<file path="src/rtl/wrap_unit_counter_pkg.sv">
// Shared definitions for the wrap-around field counter: screen and edit
// position codes, key polarity and the key auto-repeat FSM states.
package wrap_unit_counter_pkg;

    typedef enum logic [1:0] {
        SCR_TIME  = 2'd0,
        SCR_DATE  = 2'd1,
        SCR_ALARM = 2'd2,
        SCR_TZONE = 2'd3
    } screen_e;

    typedef enum logic [2:0] {
        POS_NONE  = 3'd0,
        POS_YEAR  = 3'd1,
        POS_MONTH = 3'd2,
        POS_DAY   = 3'd3,
        POS_HOUR  = 3'd4,
        POS_MIN   = 3'd5,
        POS_SEC   = 3'd6,
        POS_ZONE  = 3'd7
    } edit_pos_e;

    // Keys are active-low and already synchronised to clk.
    localparam logic KEY_ACTIVE = 1'b0;

    typedef enum logic [1:0] {
        KEY_IDLE,
        KEY_STEP,
        KEY_HOLD,
        KEY_REPEAT
    } key_state_e;

endpackage

</file>
<file path="src/rtl/wrap_unit_counter_if.sv">
// Control/status bundle of one field counter. The controller side (master)
// drives the requests and keys; the counter (slave) returns value and pulses.
interface wrap_unit_counter_if #(
    parameter int WIDTH = 7
);
    logic             tick;
    logic             edit_mode;
    logic [1:0]       screen;
    logic [2:0]       edit_pos;
    logic             key_plus_n;
    logic             key_minus_n;
    logic             over_plus;
    logic             over_minus;
    logic [WIDTH-1:0] lim_in;
    logic [WIDTH-1:0] value;
    logic             tick_out;
    logic             carry_plus;
    logic             carry_minus;

    modport master (
        output tick, edit_mode, screen, edit_pos, key_plus_n, key_minus_n,
               over_plus, over_minus, lim_in,
        input  value, tick_out, carry_plus, carry_minus
    );

    modport slave (
        input  tick, edit_mode, screen, edit_pos, key_plus_n, key_minus_n,
               over_plus, over_minus, lim_in,
        output value, tick_out, carry_plus, carry_minus
    );
endinterface

</file>
<file path="src/rtl/wrap_unit_counter_key_repeater.sv">
// Key auto-repeat: one step when the key goes down, then after a hold delay
// a step every REPEAT_CYCLES while the key stays down and the field selected.
//
// state      | meaning
// KEY_IDLE   | key released or field not selected; step issued on press
// KEY_STEP   | first step just issued, arm the hold delay
// KEY_HOLD   | waiting HOLD_CYCLES; step and move on at terminal count
// KEY_REPEAT | step at every terminal count, reload REPEAT_CYCLES-1
module wrap_unit_counter_key_repeater
    import wrap_unit_counter_pkg::*;
#(
    parameter int HOLD_CYCLES   = 50,
    parameter int REPEAT_CYCLES = 10
) (
    input  logic clk,
    input  logic reset,
    input  logic key_n_i,
    input  logic sel_i,
    output logic step_o
);
    localparam int CW = $clog2(HOLD_CYCLES + REPEAT_CYCLES + 1);
    localparam logic [CW-1:0] HOLD_LOAD   = CW'(HOLD_CYCLES - 1);
    localparam logic [CW-1:0] REPEAT_LOAD = CW'(REPEAT_CYCLES - 1);

    key_state_e     state_q, state_d;
    logic [CW-1:0]  cnt_q, cnt_d;
    logic           pressed;

    assign pressed = (key_n_i == KEY_ACTIVE) && sel_i;

    // State and down-counter registers.
    always_ff @(posedge clk) begin
        if (reset) begin
            state_q <= KEY_IDLE;
            cnt_q   <= '0;
        end else begin
            state_q <= state_d;
            cnt_q   <= cnt_d;
        end
    end

    // Next state, counter reload/decrement and the step pulse.
    always_comb begin
        state_d = state_q;
        cnt_d   = cnt_q;
        step_o  = 1'b0;
        if (!pressed) begin
            state_d = KEY_IDLE;
            cnt_d   = '0;
        end else begin
            case (state_q)
                KEY_IDLE: begin
                    step_o  = 1'b1;
                    state_d = KEY_STEP;
                end
                KEY_STEP: begin
                    state_d = KEY_HOLD;
                    cnt_d   = HOLD_LOAD;
                end
                KEY_HOLD: begin
                    if (cnt_q == '0) begin
                        step_o  = 1'b1;
                        state_d = KEY_REPEAT;
                        cnt_d   = REPEAT_LOAD;
                    end else begin
                        cnt_d = cnt_q - CW'(1);
                    end
                end
                KEY_REPEAT: begin
                    if (cnt_q == '0) begin
                        step_o = 1'b1;
                        cnt_d  = REPEAT_LOAD;
                    end else begin
                        cnt_d = cnt_q - CW'(1);
                    end
                end
                default: begin
                    state_d = KEY_IDLE;
                    cnt_d   = '0;
                end
            endcase
        end
    end
endmodule

</file>
<file path="src/rtl/wrap_unit_counter.sv">
// Wrap-around calendar/time field counter with a dynamic upper limit.
// Run-mode ticks, time-zone carries and +/- keys (with auto-repeat) step the
// value; wraps produce one-cycle carry pulses for the next field up.
module wrap_unit_counter
    import wrap_unit_counter_pkg::*;
#(
    parameter int        WIDTH         = 7,
    parameter int        MIN_VAL       = 1,
    parameter int        MAX_VAL       = 12,
    parameter int        RESET_VAL     = 11,
    parameter screen_e   SCREEN_ID     = SCR_DATE,
    parameter edit_pos_e POS_ID        = POS_MONTH,
    parameter int        HOLD_CYCLES   = 50,
    parameter int        REPEAT_CYCLES = 10
) (
    input  logic                 clk,
    input  logic                 reset,
    wrap_unit_counter_if.slave   bus
);
    localparam logic [WIDTH-1:0] MIN_V = WIDTH'(MIN_VAL);
    localparam logic [WIDTH-1:0] MAX_V = WIDTH'(MAX_VAL);
    localparam logic [WIDTH-1:0] RST_V = WIDTH'(RESET_VAL);

    logic [WIDTH-1:0] value_q, value_d;
    logic             tick_out_q, tick_out_d;
    logic             carry_plus_q, carry_plus_d;
    logic             carry_minus_q, carry_minus_d;

    logic [WIDTH-1:0] eff_max, inc_v, dec_v;
    logic             inc_wrap, dec_wrap;
    logic             sel, minus_key_n;
    logic             step_plus, step_minus;

    // Out-of-range limits fall back to the static maximum.
    assign eff_max  = (bus.lim_in < MIN_V || bus.lim_in > MAX_V) ? MAX_V : bus.lim_in;
    assign inc_wrap = (value_q >= eff_max);
    assign dec_wrap = (value_q <= MIN_V);
    assign inc_v    = inc_wrap ? MIN_V : value_q + WIDTH'(1);
    assign dec_v    = dec_wrap ? eff_max : value_q - WIDTH'(1);

    assign sel = bus.edit_mode && (bus.screen == SCREEN_ID) && (bus.edit_pos == POS_ID);

    // With both keys down, + wins: the - repeater sees its key released.
    assign minus_key_n = (bus.key_plus_n == KEY_ACTIVE) ? ~KEY_ACTIVE : bus.key_minus_n;

    wrap_unit_counter_key_repeater #(
        .HOLD_CYCLES   (HOLD_CYCLES),
        .REPEAT_CYCLES (REPEAT_CYCLES)
    ) u_rep_plus (
        .clk     (clk),
        .reset   (reset),
        .key_n_i (bus.key_plus_n),
        .sel_i   (sel),
        .step_o  (step_plus)
    );

    wrap_unit_counter_key_repeater #(
        .HOLD_CYCLES   (HOLD_CYCLES),
        .REPEAT_CYCLES (REPEAT_CYCLES)
    ) u_rep_minus (
        .clk     (clk),
        .reset   (reset),
        .key_n_i (minus_key_n),
        .sel_i   (sel),
        .step_o  (step_minus)
    );

    // Priority mux: tick, time-zone carries, key steps, then run-mode clamp.
    always_comb begin
        value_d       = value_q;
        tick_out_d    = 1'b0;
        carry_plus_d  = 1'b0;
        carry_minus_d = 1'b0;
        if (bus.tick && !bus.edit_mode) begin
            value_d    = inc_v;
            tick_out_d = inc_wrap;
        end else if (bus.edit_mode && bus.over_plus && bus.over_minus) begin
            value_d = value_q;
        end else if (bus.edit_mode && bus.over_plus) begin
            value_d      = inc_v;
            carry_plus_d = inc_wrap;
        end else if (bus.edit_mode && bus.over_minus) begin
            value_d       = dec_v;
            carry_minus_d = dec_wrap;
        end else if (step_plus) begin
            value_d = inc_v;
        end else if (step_minus) begin
            value_d = dec_v;
        end else if (!bus.edit_mode && value_q > eff_max) begin
            value_d = eff_max;
        end
    end

    // Value and pulse registers.
    always_ff @(posedge clk) begin
        if (reset) begin
            value_q       <= RST_V;
            tick_out_q    <= 1'b0;
            carry_plus_q  <= 1'b0;
            carry_minus_q <= 1'b0;
        end else begin
            value_q       <= value_d;
            tick_out_q    <= tick_out_d;
            carry_plus_q  <= carry_plus_d;
            carry_minus_q <= carry_minus_d;
        end
    end

    assign bus.value       = value_q;
    assign bus.tick_out    = tick_out_q;
    assign bus.carry_plus  = carry_plus_q;
    assign bus.carry_minus = carry_minus_q;
endmodule

</file>
<file path="src/flat_wrapper.sv">
// flat-port wrapper written by rule: the top's interface ports become plain ports
module wrap_unit_counter_flat import wrap_unit_counter_pkg::*;
#(
    parameter int        WIDTH         = 7,
    parameter int        MIN_VAL       = 1,
    parameter int        MAX_VAL       = 12,
    parameter int        RESET_VAL     = 11,
    parameter screen_e   SCREEN_ID     = SCR_DATE,
    parameter edit_pos_e POS_ID        = POS_MONTH,
    parameter int        HOLD_CYCLES   = 50,
    parameter int        REPEAT_CYCLES = 10
)
  (clk, reset, bus_tick, bus_edit_mode, bus_screen, bus_edit_pos, bus_key_plus_n, bus_key_minus_n, bus_over_plus, bus_over_minus, bus_lim_in, bus_value, bus_tick_out, bus_carry_plus, bus_carry_minus);
  wrap_unit_counter_if #(.WIDTH(WIDTH)) bus_i ();
  input  logic clk;
  input  logic reset;
  input wire logic [$bits(bus_i.tick)-1:0] bus_tick;
  input wire logic [$bits(bus_i.edit_mode)-1:0] bus_edit_mode;
  input wire logic [$bits(bus_i.screen)-1:0] bus_screen;
  input wire logic [$bits(bus_i.edit_pos)-1:0] bus_edit_pos;
  input wire logic [$bits(bus_i.key_plus_n)-1:0] bus_key_plus_n;
  input wire logic [$bits(bus_i.key_minus_n)-1:0] bus_key_minus_n;
  input wire logic [$bits(bus_i.over_plus)-1:0] bus_over_plus;
  input wire logic [$bits(bus_i.over_minus)-1:0] bus_over_minus;
  input wire logic [$bits(bus_i.lim_in)-1:0] bus_lim_in;
  output wire logic [$bits(bus_i.value)-1:0] bus_value;
  output wire logic [$bits(bus_i.tick_out)-1:0] bus_tick_out;
  output wire logic [$bits(bus_i.carry_plus)-1:0] bus_carry_plus;
  output wire logic [$bits(bus_i.carry_minus)-1:0] bus_carry_minus;
  assign bus_i.tick = bus_tick;
  assign bus_i.edit_mode = bus_edit_mode;
  assign bus_i.screen = bus_screen;
  assign bus_i.edit_pos = bus_edit_pos;
  assign bus_i.key_plus_n = bus_key_plus_n;
  assign bus_i.key_minus_n = bus_key_minus_n;
  assign bus_i.over_plus = bus_over_plus;
  assign bus_i.over_minus = bus_over_minus;
  assign bus_i.lim_in = bus_lim_in;
  assign bus_value = bus_i.value;
  assign bus_tick_out = bus_i.tick_out;
  assign bus_carry_plus = bus_i.carry_plus;
  assign bus_carry_minus = bus_i.carry_minus;
  wrap_unit_counter #(.WIDTH(WIDTH), .MIN_VAL(MIN_VAL), .MAX_VAL(MAX_VAL), .RESET_VAL(RESET_VAL), .SCREEN_ID(SCREEN_ID), .POS_ID(POS_ID), .HOLD_CYCLES(HOLD_CYCLES), .REPEAT_CYCLES(REPEAT_CYCLES)) u_core (.clk(clk), .reset(reset), .bus(bus_i));
endmodule
</file>
<file path="config.mk">
export PLATFORM = asap7
export DESIGN_NAME = wrap_unit_counter_flat
export DESIGN_NICKNAME = d
export VERILOG_FILES = /design/src/rtl/wrap_unit_counter_pkg.sv /design/src/rtl/wrap_unit_counter_if.sv /design/src/rtl/wrap_unit_counter_key_repeater.sv /design/src/rtl/wrap_unit_counter.sv /design/src/flat_wrapper.sv
export SDC_FILE = /design/constraint.sdc
export NUM_CORES = 1
export LEC_CHECK = 0
export BUFFER_PORTS_ARGS = -buffer_cell BUFx2_ASAP7_75t_R
export CORE_MARGIN = 1.5
export CORE_UTILIZATION = 50
export CORNER = TC
export CTS_BUF_LIST = BUFx8_ASAP7_75t_R BUFx16f_ASAP7_75t_R
export CTS_CLUSTER_SIZE = 25
export DETAILED_ROUTE_END_ITERATION = 10
export GPL_TIMING_DRIVEN = 0
export HOLD_SLACK_MARGIN = 12.0
export MAX_ROUTING_LAYER = M5
export PLACE_DENSITY = 0.78
export SLEW_MARGIN = 30
export SYNTH_ARGS = -nofsm -noshare
export SYNTH_HDL_FRONTEND = slang
export SYNTH_SLANG_ARGS = --single-unit
</file>
<file path="constraint.sdc">
# times in ps, capacitances in fF
create_clock -name clk -period 315 [get_ports clk]
set_input_delay 47.25 -clock clk [delete_from_list [all_inputs] [get_ports clk]]
set_output_delay 47.25 -clock clk [all_outputs]
set_load 3 [all_outputs]
</file>
==> qor.yml, run 1 <==
status:
  outcome: "completed"
critical_path:
  crit_path_max_incr_delay_ps: 59
  crit_slowest_cell: "DFFHQNx1"
  cp-end-kind: "flip-flop"
  cp.arrival_ps: 351
  critPathKind: "flip-flop to flip-flop"
  start_kind: "flip-flop"
  crit_fanout: 8
  crit_required_ps: 358
  crit_chain: "AND5x2 > AO21x2 > AND4x2 > NOR3x2 > AO22x2 > BUFx6f > OR3x1 > AO32x1"
synth:
  yosysWarningCount: 1
  synth_comb_area_leader: "simple AND/OR/NAND/NOR gates"
  synth_compound_area_share_pct: 28.16
  synth_top_area_share_pct: 25.96
  yosys.area_share.simple_pct: 32.55
  synth_top_cells_by_area: "DFFHQNx1 26%, AND2x2 7.5%, NAND2x1 6.3%"
  synth_cell_types: 38
  yosys-top-cells-count: "32 x INVx1, 26 x DFFHQNx1, 25 x AND2x2, 21 x NAND2x1, 15 x OA21x2"
  synthAdderAreaFrac_pct: 0.4493
  synthXorXnorAreaFrac_pct: 3.295
  synthArstFlopShare_pct: 0
  syn_area_per_cell_um2: 0.1202
  seq_area_frac_synth_pct: 25.96
  yosysTopAreaCell: "DFFHQNx1"
  ys.flop_type: "DFFHQNx1"
  synthesis.area_um2: 29.20
  synth_cells: 243
  synth_nets: 263
  synth_most_common_cell: "INVx1"
  ys_ff_latch: 26
timing:
  slew_headroom_pct: 76.90
  finalSetupViolCount: 0
  fin_ws_ps: 6.853
  fin_crit_ps: 308.1
  fmax_mhz: 3245
  post-route-period-util_pct: 97.82
  maxSlewViolCount: 0
  max_slew.worst_pin.slew_ps: 73.91
  tns_ps: 0
  hold_viol_final: 0
  skew_ps: 2.201
detailed_routing:
  drc: 0
  wl_um: 562
  wl_per_cell_um: 1.643
  dr.pass1.iters: 2
  drtAntennaViolNets: 0
  viasPerCell: 6.819
  routed-via-count: 2332
  drtIter0Drc: 103
clock_network:
  cts_buffers: 3
  root_buffer: "BUFx8"
  cts.clk_slew.worst_paths_ps: 19
  cts_buffer_depth: 2
  clk_latency_ps: 47
  cts.sinks: 26
  htreeDepth: 1
  cts_tree: "done"
  postCtsHoldBufs: 0
floorplanning:
  fp-row-count: 27
  die_h_um: 10.64
  fp.dieW_um: 10.64
  ioPinCount: 30
  start_util_pct: 52.61
  fp.coreArea_um2: 55.51
  die_area_um2: 113.3
layout:
  diodes: 0
  final_cell_area_um2: 34.83
  layoutNonFillerInstCount: 342
  layout.nets: 309
  drive_above_1_share_pct: 46.18
  area_delta_synth_final_pct: 19.27
placed_design:
  port_buffers: 26
  gp_congestion: 0.5865
  place_area_um2: 32.73
  place_worst_setup_slack_ps: -11.23
  dp_hpwl_um: 428
  dp_cells: 323
global_routing:
  grt_pass1_wl_um: 949
  grt_max_degree: 15
  overflow: 0
  grt_pass1_vias: 2219
  grt_use_total_pct: 8.051
power_and_ir_drop:
  irDropWorstVdd_mv: 2.927
  pwr-share-comb_pct: 28.6
  internal_power_mw: 0.1782
  power_frac_seq_pct: 41.3
  p_per_area_nw_per_um2: 7111
  clock_power_share_pct: 30.1
  leakagePower_nw: 35.51
  switching_power_mw: 0.06949
  switching_share_pct: 28.06
min_path:
  hold_path_class: "primary input to flip-flop"
job:
  cap_violations: 0
==> cell families after synthesis <==
logic type      after synthesis
xor+xnor                      6
flops                        26
buf+inv                      46
compound gates               66
simple gates                 98
fa+ha+maj                     1
==> cell type report <==
| cell class | instances | area [µm²] |
|---|---|---|
| inverters | 32 | 1.414 |
| flip-flops and latches | 26 | 7.582 |
| plain buffers | 14 | 1.473 |
| fillers | 314 | 20.67 |
| repair buffers | 41 | 3.208 |
| multi-input cells | 171 | 18.88 |
| well taps | 54 | 1.575 |
| clock buffers | 4 | 0.6998 |
==> critical path, delay by kind of cell, from the launching register on <==
family          cells  cell delay, ps
simple gates        4             137
compound gates      3              86
flops               1              59
buf+inv             1              21
==> power by group through the flow <==
stage | combinational [mW] | sequential (mW) | clock (mW)
after floorplan | 0.0576 | 0.106 | 0
after global placement | 0.0705 | 0.106 | 0
after detailed placement | 0.0707 | 0.106 | 0
after CTS | 0.0709 | 0.102 | 0.0753
after global routing | 0.0744 | 0.102 | 0.0782
final | 0.0709 | 0.102 | 0.0746
==> repair_timing <==
| action | 4_1_cts | 5_1_grt |
|---|---|---|
| pin swaps | 0 | 2 |
| setup buffers | 8 | 7 |
| gates resized for setup | 0 | 3 |
| setup endpoints to repair | 6 | 4 |
==> path summary, 6_finish.rpt <==
path	start	end	cells past startpoint	slack, ps
worst min register to register	u_core.bus.value[6]$_SDFFE_PP0P_	u_core.bus.value[6]$_SDFFE_PP0P_	1	58
worst max-delay path	u_core.u_rep_plus.cnt_q[4]$_SDFFE_PP0P_	u_core.bus.value[2]$_SDFFE_PP0P_	8	7
worst min-delay path	bus_tick	u_core.bus.tick_out$_SDFF_PP0_	2	18
worst max register to register	u_core.u_rep_plus.cnt_q[4]$_SDFFE_PP0P_	u_core.bus.value[2]$_SDFFE_PP0P_	8	7
==> sequential cells by signal (all words and copies together), names as in the netlist <==
name                        count
u_core.bus.value                7
u_core.u_rep_minus.cnt_q        6
u_core.u_rep_plus.cnt_q         6
u_core.u_rep_minus.state_q      2
u_core.u_rep_plus.state_q       2
u_core.bus.carry_minus          1
u_core.bus.carry_plus           1
u_core.bus.tick_out             1
==> metal layers <==
layer | share of wire (%) | wire [µm] | GRT usage [%]
M7 | 0 | 0 | -
M6 | 0 | 0 | -
M5 | 4.6 | 26 | 1.964
M4 | 5.9 | 33 | 1.792
M3 | 50 | 282 | 12.93
M2 | 39 | 220 | 13.22
==> per-stage QoR <==
stage	power (mW)	util (%)	hold slack, ps
CTS	0.2486	61.49	17.66
detailed placement	0.1767	58.97	57.71
floorplan	0.1635	-	42.94
finish	0.2477	62.75	17.98
global route	0.2546	62.75	17.31
global placement	0.1765	58.97	57.35
==> layout by cell type, fill, tap and decap left out, types with 7 or more instances in the layout <==
master | synthesis | final
AND2x2 | 25 | 25
AND3x1 | 13 | 13
AND4x1 | 7 | 7
BUFx2 | 6 | 31
BUFx3 | 3 | 18
DFFHQNx1 | 26 | 26
INVx1 | 32 | 31
NAND2x1 | 21 | 21
NOR2x1 | 8 | 7
OA211x2 | 13 | 13
OA21x2 | 15 | 15
OR3x1 | 9 | 9
Power figures use the tool's default switching activity.
==> inputs of run 2 (changes only) <==
- MAX_ROUTING_LAYER: M5 -> default
==> qor.yml, run 2 (synthesis gave the netlist of run 1 again) <==
placed_design:
  dp_cells: 323  # unchanged
  port_buffers: 26  # unchanged
  dp_hpwl_um: 428  # unchanged
  gp_congestion: 0.5212  # -11%
floorplanning:
  ioPinCount: 30  # unchanged
  start_util_pct: 52.61  # unchanged
  die_area_um2: 113.3  # unchanged
  fp.coreArea_um2: 55.51  # unchanged
  die_h_um: 10.64  # unchanged
  fp-row-count: 27  # unchanged
  fp.dieW_um: 10.64  # unchanged
layout:
  final_cell_mix: "31 x BUFx2, 31 x INVx1, 26 x DFFHQNx1, 25 x AND2x2, 21 x NAND2x1"
  diodes: 0  # unchanged
  drive_above_1_share_pct: 46.18  # unchanged
  layout.nets: 309  # unchanged
  layoutNonFillerInstCount: 342  # unchanged
  area_delta_synth_final_pct: 19.27  # unchanged
  final_core_util_pct: 62.75  # unchanged
  largest_register_ff_count: 7  # unchanged
critical_path:
  crit_slowest_cell: "DFFHQNx1"
  cp.arrival_ps: 351  # about the same
  cp_num_buf_inv: 1  # unchanged
  crit_fanout: 8  # unchanged
  crit_chain: "AND5x2 > AO21x2 > AND4x2 > NOR3x2 > AO22x2 > BUFx6f > OR3x1 > AO32x1"
  cp-startpoint: "u_core.u_rep_plus.cnt_q[4]$_SDFFE_PP0P_"
  crit_path_max_incr_delay_ps: 59  # about the same
  timing.rr.start: "u_core.u_rep_plus.cnt_q[4]$_SDFFE_PP0P_"
  start_kind: "flip-flop"
  cp-end-kind: "flip-flop"
  critPathKind: "flip-flop to flip-flop"
  crit_required_ps: 358  # about the same
  crit_family: "simple AND/OR/NAND/NOR gates"
detailed_routing:
  wl_um: 559  # -0.53%
  drtIter0Drc: 78  # -24%
  routed-via-count: 2326  # -0.26%
  viasPerCell: 6.801  # -0.26%
  drc: 0  # unchanged
  drtAntennaViolNets: 0  # unchanged
  dr.pass1.iters: 2  # unchanged
  wl_per_cell_um: 1.635  # -0.53%
timing:
  grt_setup_unrepaired: "no"
  max_slew.worst_pin.slew_ps: 73.22  # -0.6911 ps
  tns_ps: 0  # unchanged
  skew_ps: 2.162  # -0.03883 ps
  whs_ps: 17.88  # -0.1043 ps
  fmax_mhz: 3247  # about the same
  maxSlewViolCount: 0  # unchanged
  slew_headroom_pct: 77.12  # +0.22 points
  finalSetupViolCount: 0  # unchanged
  post-route-period-util_pct: 97.77  # about the same
  fin_crit_ps: 308.0  # -0.1735 ps
  hold_viol_final: 0  # unchanged
clock_network:
  cts_buffer_depth: 2  # unchanged
  root_buffer: "BUFx8"
  postCtsHoldBufs: 0  # unchanged
  cts_tree: "done"
  clk_latency_ps: 47  # about the same
  cts.sinks: 26  # unchanged
  htreeDepth: 1  # unchanged
  cts_buffers: 3  # unchanged
  cts.clk_slew.worst_paths_ps: 19  # about the same
power_and_ir_drop:
  switching_share_pct: 28.13  # +0.074 points
  p_total_mw: 0.2479  # about the same
  p_per_area_nw_per_um2: 7116  # about the same
  clock_power_share_pct: 30.2  # about the same
  power_frac_seq_pct: 41.2  # about the same
  pwr-share-comb_pct: 28.6  # about the same
  leakagePower_nw: 35.51  # about the same
  switching_power_mw: 0.06972  # +0.33%
  internal_power_mw: 0.1781  # about the same
  irDropWorstVdd_mv: 2.931  # +0.12%
global_routing:
  grt_pass1_vias: 2215  # -0.18%
  grt_pass1_wl_um: 950  # +0.11%
  grt_max_degree: 15  # unchanged
  grt_use_total_pct: 6.206  # -1.8 points
  overflow: 0  # unchanged
min_path:
  hold_path_class: "primary input to flip-flop"
  min_from: "bus_tick"
status:
  outcome: "completed"
job:
  cap_violations: 0  # unchanged
==> run 2: per-layer routing <==
layer  vias up  share of wire, %  wire length (µm)  track usage (%)
M5           0               4.1                23            1.741
M7           -                 0                 0                0
M6           0                 0                 0                0
M3         112                50               281            12.99
M4          23               6.4                36            1.756
M1         947                 -                 -                -
M2        1244                39               218            13.38
==> run 2: stage by stage <==
step	worst slack, ps	area [µm²]
floorplan	1.674	29.26
global placement	-9.717	32.73
detailed placement	-11.16	32.73
CTS	1.218	34.13
global route	0.7297	34.83
finish	7.026	34.83
==> run 2: power by group through the flow <==
| stage | combinational (mW) | clock, mW | sequential (mW) |
|---|---|---|---|
| 6_report | 0.0709 | 0.0748 | 0.102 |
| 3_5_place_dp | 0.0707 | 0 | 0.106 |
| 4_1_cts | 0.0709 | 0.0753 | 0.102 |
| 3_3_place_gp | 0.0705 | 0 | 0.106 |
| 5_1_grt | 0.0743 | 0.0782 | 0.102 |
| 2_1_floorplan | 0.0576 | 0 | 0.106 |
==> run 2: worst register-to-register path, stage by stage, from the launching register on <==
cell and delay (ps):
DFFHQNx1 59, AND5x2 45, AO21x2 24, AND4x2 43, NOR3x2 21, AO22x2 30
BUFx6f 21, OR3x1 30, AO32x1 31
==> run 2: final timing paths <==
kind                                      endpoint  slack [ps]  cells past startpoint
hold reg to reg   u_core.bus.value[6]$_SDFFE_PP0P_          58                      1
hold / removal      u_core.bus.tick_out$_SDFF_PP0_          18                      2
setup / recovery  u_core.bus.value[2]$_SDFFE_PP0P_           7                      8
setup reg to reg  u_core.bus.value[2]$_SDFFE_PP0P_           7                      8
==> run 2: timing repair <==
action	in CTS	in global routing
pin swaps	0	1
hold endpoints to repair	0	0
gates cloned	0	0
setup endpoints to repair	6	4
setup buffers	8	7
gates resized for setup	0	3
==> run 2: cell type report <==
type                    count  area (µm²)
fillers                   312       20.67
inverters                  32       1.414
clock buffers               4      0.6998
repair buffers             41       3.208
plain buffers              14       1.473
flip-flops and latches     26       7.582
multi-input cells         171       18.88
well taps                  54       1.575
==> inputs of run 3 (changes only) <==
- SYNTH_HIERARCHICAL: default -> 1
- SYNTH_MINIMUM_KEEP_SIZE: default -> 0
==> qor.yml, run 3 <==
synth:
  synth_nets: 268  # +1.9%
  yosysTopAreaCell: "DFFHQNx1"
  yosysWarningCount: 35  # +34
  synth_most_common_cell: "INVx1"
  seq_area_frac_synth_pct: 24.81  # -1.2 points
  yosys-top-cells-count: "37 x INVx1, 26 x DFFHQNx1, 17 x AND2x2, 16 x AND3x1"
  ys_ff_latch: 26  # unchanged
  ys.flop_type: "DFFHQNx1"
  synth_cell_types: 37  # -2.6%
  synth_cells: 248  # +2.1%
  synthesis.area_um2: 30.56  # +4.6%
  syn_area_per_cell_um2: 0.1232  # +2.5%
  synth_top_area_share_pct: 24.81  # -1.2 points
  synthArstFlopShare_pct: 0  # unchanged
  synth_top_cells_by_area: "DFFHQNx1 25%, INVx1 5.3%, OA21x2 5.0%"
layout:
  area_delta_synth_final_pct: 22.23
  mostFrequentLayoutCell: "INVx1"
  drive_above_1_share_pct: 46.08  # -0.10 points
  fill_cells: 303  # -2.9%
  largest_register_ff_count: 7  # unchanged
  final_core_util_pct: 63.54  # +0.79 points
  layoutNonFillerInstCount: 362  # +5.8%
  layout.nets: 327  # +5.8%
  diodes: 0  # unchanged
  final_cell_mix: "35 x INVx1, 29 x BUFx3, 26 x BUFx2, 25 x DFFHQNx1"
clock_network:
  cts_buffers: 3  # unchanged
  cts_buffer_depth: 2  # unchanged
  postCtsHoldBufs: 0  # unchanged
  clk_latency_ps: 47  # about the same
  cts_tree: "done"
  root_buffer: "BUFx8"
  cts.clk_slew.worst_paths_ps: 19  # about the same
  htreeDepth: 1  # unchanged
  cts.sinks: 26  # unchanged
timing:
  skew_ps: 2.584  # +0.4211 ps
  grt_setup_unrepaired: "yes"
  maxSlewViolCount: 0  # unchanged
  post-route-period-util_pct: 108.0  # +10 points
  fin_ws_ps: -25.36  # -32.38 ps
  slew_headroom_pct: 80.86  # +3.7 points
  fmax_mhz: 2938  # -9.5%
  finalSetupViolCount: 7  # +7
  hold_viol_final: 0  # unchanged
  max_slew.worst_pin.slew_ps: 61.24  # -11.98 ps
  fin_crit_ps: 340.4  # +32.38 ps
  tns_ps: -108.6  # -108.6 ps
floorplanning:
  ioPinCount: 30  # unchanged
  fp.coreArea_um2: 58.79  # +5.9%
  fp.dieW_um: 10.82  # +1.6%
  die_h_um: 10.82  # +1.6%
  fp-row-count: 28  # +3.7%
  die_area_um2: 117.0  # +3.3%
  start_util_pct: 51.98  # -0.63 points
critical_path:
  start_kind: "flip-flop"
  crit_required_ps: 359  # about the same
  critPathKind: "flip-flop to flip-flop"
  cp-end-kind: "flip-flop"
  cp.arrival_ps: 385  # +34 ps
  crit_fanout: 5  # -3
status:
  violations: "setup timing"
  outcome: "finished, violations left"
detailed_routing:
  wl_um: 612  # +9.5%
  drc: 0  # unchanged
  viasPerCell: 6.823  # +0.32%
  routed-via-count: 2470  # +6.2%
  dr.pass1.iters: 4  # +2
  drtIter0Drc: 48  # -38%
  wl_per_cell_um: 1.691  # +3.4%
  drtAntennaViolNets: 0  # unchanged
global_routing:
  grt_pass1_vias: 2159  # -2.5%
  grt_use_total_pct: 6.159  # -0.047 points
  grt_max_degree: 16  # +1
  overflow: 0  # unchanged
  grt_pass1_wl_um: 944  # -0.63%
job:
  cap_violations: 0  # unchanged
power_and_ir_drop:
  p_per_area_nw_per_um2: 7582  # +6.5%
  leakagePower_nw: 36.72  # +3.4%
  irDropWorstVdd_mv: 3.130  # +6.8%
placed_design:
  port_buffers: 26  # unchanged
  dp_hpwl_um: 445.4  # +4.1%
  dp_cells: 330  # +2.2%
  gp_congestion: 0.5413  # +3.9%
min_path:
  hold_path_class: "primary input to flip-flop"
[run 3: timing repair]
item	CTS	global route
setup buffers	12	17
setup endpoints to repair	7	7
pin swaps	7	10
gates resized for setup	3	5
[run 3: critical path, cell delays in order, from the launching register on]
cell and delay [ps]:
DFFHQNx1 57, AND4x1 36, BUFx6f 20, AND3x1 23, OA211x2 28, AO21x1 23
NOR2x1 17, AND2x4 25, AO21x1 28, AO221x1 31, AO21x1 23, OA22x2 24
[run 3: layout make-up]
| cell class | count | area, µm² | share of cell area, % |
|---|---|---|---|
| clock buffers | 3 | 0.5249 | 1.405 |
| plain buffers | 11 | 1.516 | 4.059 |
| clock inverters | 1 | 0.07290 | 0.1952 |
| inverters | 37 | 1.648 | 4.411 |
| repair buffers | 55 | 4.491 | 12.02 |
| flip-flops and latches | 26 | 7.596 | 20.34 |
| well taps | 56 | 1.633 | 4.372 |
| multi-input cells | 173 | 19.87 | 53.20 |
[run 3: routing by layer]
layer  vias up  routed length, µm  track usage (%)
M1        1001                  -                -
M2        1293                232            14.32
M3         154                294            11.99
M4          22                 59            1.701
M5           0                 25            1.797
M6           0                  0                0
M7           -                  0                0
[run 3: cells by family (layout without fill, tap and decap cells)]
logic type / Yosys count / after routing / synth area share (%)
simple gates: 82 / 82 / 25.91
compound gates: 87 / 87 / 36.55
flops: 26 / 26 / 24.81
buf+inv: 49 / 107 / 10.64
xor+xnor: 4 / 4 / 2.099
[run 3: per-stage QoR]
stage / area [µm²] / total power, mW / hold WS (ps) / setup WS (ps)
2_1_floorplan: 30.62 / 0.1995 / 49.82 / -37.81
3_3_place_gp: 34.15 / 0.2160 / 74.47 / -60.32
5_1_grt: 37.35 / 0.2909 / 22.91 / -33.37
6_report: 37.35 / 0.2832 / 23.89 / -25.36
4_1_cts: 35.88 / 0.2821 / 23.23 / -35.60
3_5_place_dp: 34.15 / 0.2162 / 75.15 / -58.15
[run 3: power breakdown]
group / internal (mW) / total (mW) / switching, mW
clock: 0.0339 / 0.0649 / 0.0309
sequential: 0.103 / 0.105 / 0.00175
combinational: 0.0593 / 0.114 / 0.0542
[run 3: worst paths after layout]
kind              cells after the start  slack, ps                                startpoint                                      end
setup / recovery                     11        -25  u_core/u_rep_minus/cnt_q[0]$_SDFFE_PP0P_         u_core/bus.value[3]$_SDFFE_PP1P_
hold reg to reg                       2         77   u_core/u_rep_plus/cnt_q[2]$_SDFFE_PP0P_  u_core/u_rep_plus/cnt_q[2]$_SDFFE_PP0P_
hold / removal                        2         24                                  bus_tick           u_core/bus.tick_out$_SDFF_PP0_
setup reg to reg                     11        -25  u_core/u_rep_minus/cnt_q[0]$_SDFFE_PP0P_         u_core/bus.value[3]$_SDFFE_PP1P_
